$ cat src/rtl/render_line_scheduler.sv
// Per-scanline sprite pipeline sequencer: schedules prepare/draw one line ahead of the raster and arbitrates OAM.
// Latency: start/abort/swap/overrun pulses are registered, one cycle after the triggering raster position or done input.
// Backpressure: none; prepare and draw stages hand back completion on prep_done/draw_done, and a missed line boundary is flagged as overrun.
// Optional statistics (overrun_count, max_latency, stats_clr) are compiled in with RENDER_SCHED_STATS_EN.
module render_line_scheduler #(
    parameter int H_TOTAL       = 800,
    parameter int V_TOTAL       = 525,
    parameter int V_RES         = 480,
    parameter int CORDW         = 10,
    parameter int OAM_ADDR_SIZE = 6
) (
    input  logic                     clk,
    input  logic                     rst,
    input  logic                     enable,
    input  logic [CORDW-1:0]         sx,
    input  logic [CORDW-1:0]         sy,
    output logic                     prep_start,
    input  logic                     prep_done,
    output logic                     draw_start,
    input  logic                     draw_done,
    output logic                     abort,
    output logic [CORDW-1:0]         target_line,
    input  logic [OAM_ADDR_SIZE-1:0] oam_addr_prep,
    input  logic [OAM_ADDR_SIZE-1:0] oam_addr_draw,
    output logic [OAM_ADDR_SIZE-1:0] oam_addr,
    output logic                     swap,
    output logic                     overrun,
    output logic                     busy
`ifdef RENDER_SCHED_STATS_EN
    ,
    input  logic                     stats_clr,
    output logic [15:0]              overrun_count,
    output logic [CORDW:0]           max_latency
`endif
);

    typedef enum logic [1:0] {IDLE, PREP, DRAW, READY} state_t;

    localparam logic [CORDW-1:0] H_LAST = CORDW'(H_TOTAL - 1);
    localparam logic [CORDW-1:0] V_LAST = CORDW'(V_TOTAL - 1);
    localparam logic [CORDW-1:0] V_VIS  = CORDW'(V_RES);

    state_t           state;
    logic             first_cyc;   // high during the first cycle of PREP or DRAW
    logic             line_start;
    logic             boundary;
    logic [CORDW-1:0] next_y;
    logic             sched_now;
    logic             prep_accept;
    logic             draw_accept;

    // Raster decode and the events that move the state machine this cycle
    always_comb begin
        line_start  = (sx == '0);
        boundary    = (sx == H_LAST);
        next_y      = (sy == V_LAST) ? '0 : sy + CORDW'(1);
        // boundary outranks everything, including a line_start on a degenerate raster
        sched_now   = line_start && enable && (next_y < V_VIS) && !boundary;
        // the first cycle of each stage masks a done level left over from the previous line
        prep_accept = (state == PREP) && !first_cyc && prep_done && !boundary && !sched_now;
        draw_accept = (state == DRAW) && !first_cyc && draw_done && !boundary && !sched_now;
    end

    // Line state machine with registered pulse outputs
    always_ff @(posedge clk) begin
        if (rst) begin
            state       <= IDLE;
            first_cyc   <= 1'b0;
            prep_start  <= 1'b0;
            draw_start  <= 1'b0;
            abort       <= 1'b0;
            swap        <= 1'b0;
            overrun     <= 1'b0;
            target_line <= '0;
        end else begin
            prep_start <= 1'b0;
            draw_start <= 1'b0;
            abort      <= 1'b0;
            swap       <= 1'b0;
            overrun    <= 1'b0;
            first_cyc  <= 1'b0;
            if (boundary) begin
                // end of line: a finished line is shown, an unfinished one is dropped
                case (state)
                    READY:      swap <= 1'b1;
                    PREP, DRAW: begin
                        overrun <= 1'b1;
                        abort   <= 1'b1;
                    end
                    default:    ;
                endcase
                state <= IDLE;
            end else if (sched_now) begin
                target_line <= next_y;
                prep_start  <= 1'b1;
                first_cyc   <= 1'b1;
                if ((state == PREP) || (state == DRAW)) begin
                    abort <= 1'b1;
                end
                state <= PREP;
            end else if (prep_accept) begin
                draw_start <= 1'b1;
                first_cyc  <= 1'b1;
                state      <= DRAW;
            end else if (draw_accept) begin
                state <= READY;
            end
        end
    end

    // The drawer owns OAM only while drawing; preparation owns it otherwise
    assign oam_addr = (state == DRAW) ? oam_addr_draw : oam_addr_prep;
    assign busy     = (state == PREP) || (state == DRAW);

`ifdef RENDER_SCHED_STATS_EN
    logic [CORDW:0] lat_cnt;
    logic [CORDW:0] lat_sat;

    // Latency of the line in flight, as it will read on entry into READY
    assign lat_sat = (lat_cnt == '1) ? lat_cnt : lat_cnt + 1'b1;

    // Overrun counter and worst-case prepare-to-ready latency; clear beats a same-cycle update
    always_ff @(posedge clk) begin
        if (rst) begin
            lat_cnt       <= '0;
            overrun_count <= '0;
            max_latency   <= '0;
        end else begin
            if (sched_now) begin
                lat_cnt <= '0;
            end else if (busy) begin
                lat_cnt <= lat_sat;
            end
            if (stats_clr) begin
                overrun_count <= '0;
                max_latency   <= '0;
            end else begin
                if (boundary && busy && (overrun_count != 16'hFFFF)) begin
                    overrun_count <= overrun_count + 16'd1;
                end
                if (draw_accept && (lat_sat > max_latency)) begin
                    max_latency <= lat_sat;
                end
            end
        end
    end
`endif

endmodule

$ cat config.mk
export PLATFORM = asap7
export DESIGN_NAME = render_line_scheduler
export DESIGN_NICKNAME = d
export VERILOG_FILES = /design/src/rtl/render_line_scheduler.sv
export SDC_FILE = /design/constraint.sdc
export NUM_CORES = 1
export LEC_CHECK = 0
export ABC_AREA = 1
export BUFFER_PORTS_ARGS = -buffer_cell BUFx3_ASAP7_75t_R
export CELL_PAD_IN_SITES_DETAIL_PLACEMENT = 1
export CELL_PAD_IN_SITES_GLOBAL_PLACEMENT = 1
export CORE_MARGIN = 0.75
export CORE_UTILIZATION = 27
export CORNER = BC
export DETAILED_ROUTE_END_ITERATION = 10
export PLACE_DENSITY_LB_ADDON = 0.2
export SLEW_MARGIN = 20
export SYNTH_ARGS = -nofsm -noshare
export SYNTH_HDL_FRONTEND = slang
export SYNTH_SLANG_ARGS = --single-unit
export TNS_END_PERCENT = 30
$ cat constraint.sdc
# times in ps, capacitances in fF
create_clock -name clk -period 200 [get_ports clk]
set_input_delay 0 -clock clk [delete_from_list [all_inputs] [get_ports clk]]
set_output_delay 0 -clock clk [all_outputs]
set_load 1 [all_outputs]
==> results <==
- The effective utilization at floorplan is 27.8%.
- The height of the chip is 10.4 µm.
- The worst flop-to-flop path startpoint is state[0].
- The highest ir drop seen on vdd is ~0.0022 V.
- The launch point of the critical path is state[0].
- The area inside the core boundary is 76.5 µm².
- Of the synthesized area, sequential elements account for 24.7%.
- In this design, the critical path's most frequently occurring cell is INVx1_ASAP7_75t_R.
- The normalized max-slew margin is between 70% and 80%.
- The number of hold violations in the final report came to 1.
- In this run, the number of DRC markers left after iteration 0 of detailed routing was 14.
- The checks that failed: hold timing.
- The top fanout value on the critical path is 8.
- The CTS tree is built.
- The worst setup path is launched from a flop.
- Detailed placement finished with a half-perimeter wire length of approximately 360 µm.
- After clock tree synthesis, the clock-pin slew on the worst setup and hold paths is ~23 ps.
- Hold repair after CTS inserted 4 buffers.
- The maximum single-stage delay on the critical path is 57 ps.
- Summing the areas of all and, or, nand and nor instances in the mapped netlist gives 39.5% of the synthesized area.
- The period utilization is 90.4%.
- Summing the areas of all xor and xnor instances in the mapped netlist gives 3.01% of the synthesized area.
- The number of slew-limit violations in the final report is 0.
- Summed over all nets, wire length on M3 after detailed routing comes to 175 µm.
- At the end of the flow, the number of nets in the layout was 288.
- For the pin with the worst max-slew slack, the measured transition is 66.1 ps.
- The synthesized area is between 20 and 25 µm².
- Synthesis inferred 18 register bits.
- Summed over all nets, wire length on M4 after detailed routing comes to 21 µm.
- The switching share of power is 28.1%.
- The number of iterations in the first detailed-routing pass is 2.
- The post-route core utilization is 37.3%.
- Data arrives at the worst endpoint at 181 ps.
- The internal portion of the total power is a little over 200 µW.
- The highest-delay cell along the critical path is DFFHQNx1_ASAP7_75t_R.
- The die span in x is 10.4 µm.
- Pin placement for this block handled 59 I/O pins.
- The library cell used most frequently in the layout, excluding fill and tap cells, is BUFx3_ASAP7_75t_R.
- The fraction of the mapped netlist area in adder cells is 0%.
- In this run the number of H-tree levels came out at 1.
- The clock latency on the worst-skew pair is 33 ps.
- The TritonCTS buffer count is 3.
- The row count is 32.
- The clock arrives with about 0.50 ps of skew.
- The via count of the first global-routing pass is 1700.
- The startpoint identified for the worst hold timing path is rst.
- The clock group share of total power is 26.3%.
- Port buffering added a little under 60 buffers.
- The total negative slack for setup checks is 0 ps.
- Counting I/O delays and the setup requirement, the final critical path takes 181 ps.
- The congestion estimate from routability-driven global placement came to 0.515.
- The compound-cell area share of the yosys netlist is roughly a fifth.
- Relative to the synthesized area, the layout overhead comes to 33.9%.
- The number of buffers and inverters on the critical path is 3.
- The count of warnings emitted by yosys is 1.
- At the worst endpoint, the required time is 200 ps.
- The total of cells resized after clock tree synthesis is 0.
- The critical path goes through INVx1 > NOR2x1 > INVx1 > AO21x1 > BUFx3.
- Counting every net in the synthesized netlist gives 224.
- After detailed routing, the number of remaining DRC violations is 0.
- After detailed routing, the total wire length is 408 µm.
- The count of unique library cells instantiated by Yosys is 25.
- STA classifies the critical path endpoint as an output port.
- Entering global routing, the biggest net connects 11 pins.
- The proportion of power drawn by combinational gates is around a quarter.
- The cell count after synthesis is 187.
- The largest family of logic cells by synthesized area is simple AND/OR/NAND/NOR gates.
- For this block, wires on M2 add up to between 150 and 200 µm.
- Setup repair after global routing left no endpoint under its margin.
- Clock tree synthesis found a total of 18 sinks.
- Leaving out fill and tap cells, the most frequent cells in the layout are 61 x BUFx3_ASAP7_75t_R, 40 x INVx1_ASAP7_75t_R, 19 x NOR2x1_ASAP7_75t_R.
- The cell chosen for the clock root is BUFx2_ASAP7_75t_R.
- Buffers added to address setup during post-CTS repair amount to 0.
- The detail route stage leaves a number of antenna-violating nets equal to 0.
- The buffer depth of the longest clock path is 2.
- The global route total overflow is 0.
- The proportion of power drawn by flip-flops and latches is about 47%.
- The path class of the tightest hold or removal check is input pin to flop.
- Final hold analysis gives a worst-case slack of -0.0114 ps.
- After detailed routing, the number of vias per cell comes to about 5.3.
- The repair_antennas step left the layout with diodes totalling 0.
- The wire length of the first global-routing pass is 678 µm.
- The kind of cell with the highest combined delay along the critical path is flip-flops.
- The floorplan step defined a die boundary enclosing 108 µm².
- For this run, the total global-route usage over all layers was measured as 4.71%.
- The startpoint-to-endpoint class of the critical path is flop to output port.
- In this run the static leakage power is 18.3 nW.
- Derived from the worst setup path, the maximum achievable clock frequency is 5530 MHz.
- The run finished, with violations left.
- The routed layout has 1657 vias.
- The instance area at placement is about 28 µm².
- The net switching power of the design is approximately 80 µW.
- The max-cap check violation count is 0.
- A synthesized cell averages 0.114 µm².
- Dividing total power by cell area gives a power density of 10000 mW/mm².
- After routing the design area is 28.5 µm².
- The setup violation total in the final timing report is 0.
- Dividing the detail-routed wire length by the instance count gives 1.30 µm.
- The fraction of final layout cells sized beyond drive strength 1 is a little under two fifths.
-- cells by family (layout without fill, tap and decap cells) --
logic type / Yosys count / in the layout
xor+xnor: 4 / 4
compound gates: 41 / 41
flops: 18 / 18
simple gates: 77 / 77
buf+inv: 47 / 110
-- layout make-up --
type / instances / area (µm²)
clock buffers: 4 / 0.335
inverters: 41 / 1.82
multi-input cells: 122 / 13.6
fillers: 503 / 48.0
flip-flops and latches: 18 / 5.25
repair buffers: 65 / 5.63
well taps: 64 / 1.87
-- final timing paths --
check | slack [ps] | end | cells past startpoint
worst min-delay path | -0.01 | target_line[7] | 5
worst min register to register | 38 | target_line[7] | 1
worst max-delay path | 19 | oam_addr[4] | 5
worst max register to register | 40 | state[0] | 7
-- cells in the mapped netlist, drive strengths merged --
master | number | area (µm²)
BUF | 6 | 0.612
AOI21 | 15 | 1.75
OR4 | 4 | 0.408
AND2 | 7 | 0.612
AO21 | 7 | 0.612
NAND3 | 14 | 2.25
NAND2 | 11 | 1.08
XOR2 | 3 | 0.481
INV | 41 | 1.82
AND4 | 3 | 0.306
OR2 | 3 | 0.262
OAI21 | 15 | 1.75
OR3 | 1 | 0.0875
DFFHQN | 18 | 5.25
NOR3 | 2 | 0.321
XNOR2 | 1 | 0.160
OA211 | 2 | 0.233
AND3 | 8 | 0.700
NOR2 | 24 | 2.39
OA21 | 2 | 0.204
-- flip-flops by register name (all words and copies together), names as in the netlist --
register / count
abort: 1
overrun: 1
draw_start: 1
swap: 1
prep_start: 1
first_cyc: 1
state: 2
target_line: 10
-- through the flow --
step                      instances  setup WS, ps  hold slack, ps  total power, mW
after CTS                       314          17.6           0.689            0.288
after global placement          306          11.9            15.6            0.215
after global routing            314          9.01            2.22            0.294
after detailed placement        306          8.76            15.7            0.215
final                           314          19.1         -0.0114            0.286
after floorplan                 187          37.1            12.3            0.183
-- power by group through the flow --
stage | logic (mW) | clock network, mW | registers [mW]
4_1_cts | 0.0760 | 0.0763 | 0.135
6_report | 0.0751 | 0.0753 | 0.135
5_1_grt | 0.0788 | 0.0794 | 0.135
3_3_place_gp | 0.0740 | 0 | 0.141
3_5_place_dp | 0.0741 | 0 | 0.141
2_1_floorplan | 0.0420 | 0 | 0.141
-- per-layer routing --
metal | vias up | GRT usage [%] | share of wire (%)
M1 | 721 | - | -
M2 | 825 | 10.0 | 43
M3 | 69 | 9.13 | 43
M5 | 0 | 2.76 | 8.1
M6 | 0 | 0 | 0
M4 | 42 | 1.12 | 5.1
M7 | - | 0 | 0
-- worst register-to-register path: cells and delay by family, from the launching register on --
kind,cells,stage delay [ps]
AO/OA/AOI/OAI,3,45
buffers and inverters,1,24
flip-flops,1,57
AND/OR/NAND/NOR,3,36
Note: power is estimated with default switching activity, not from simulation.
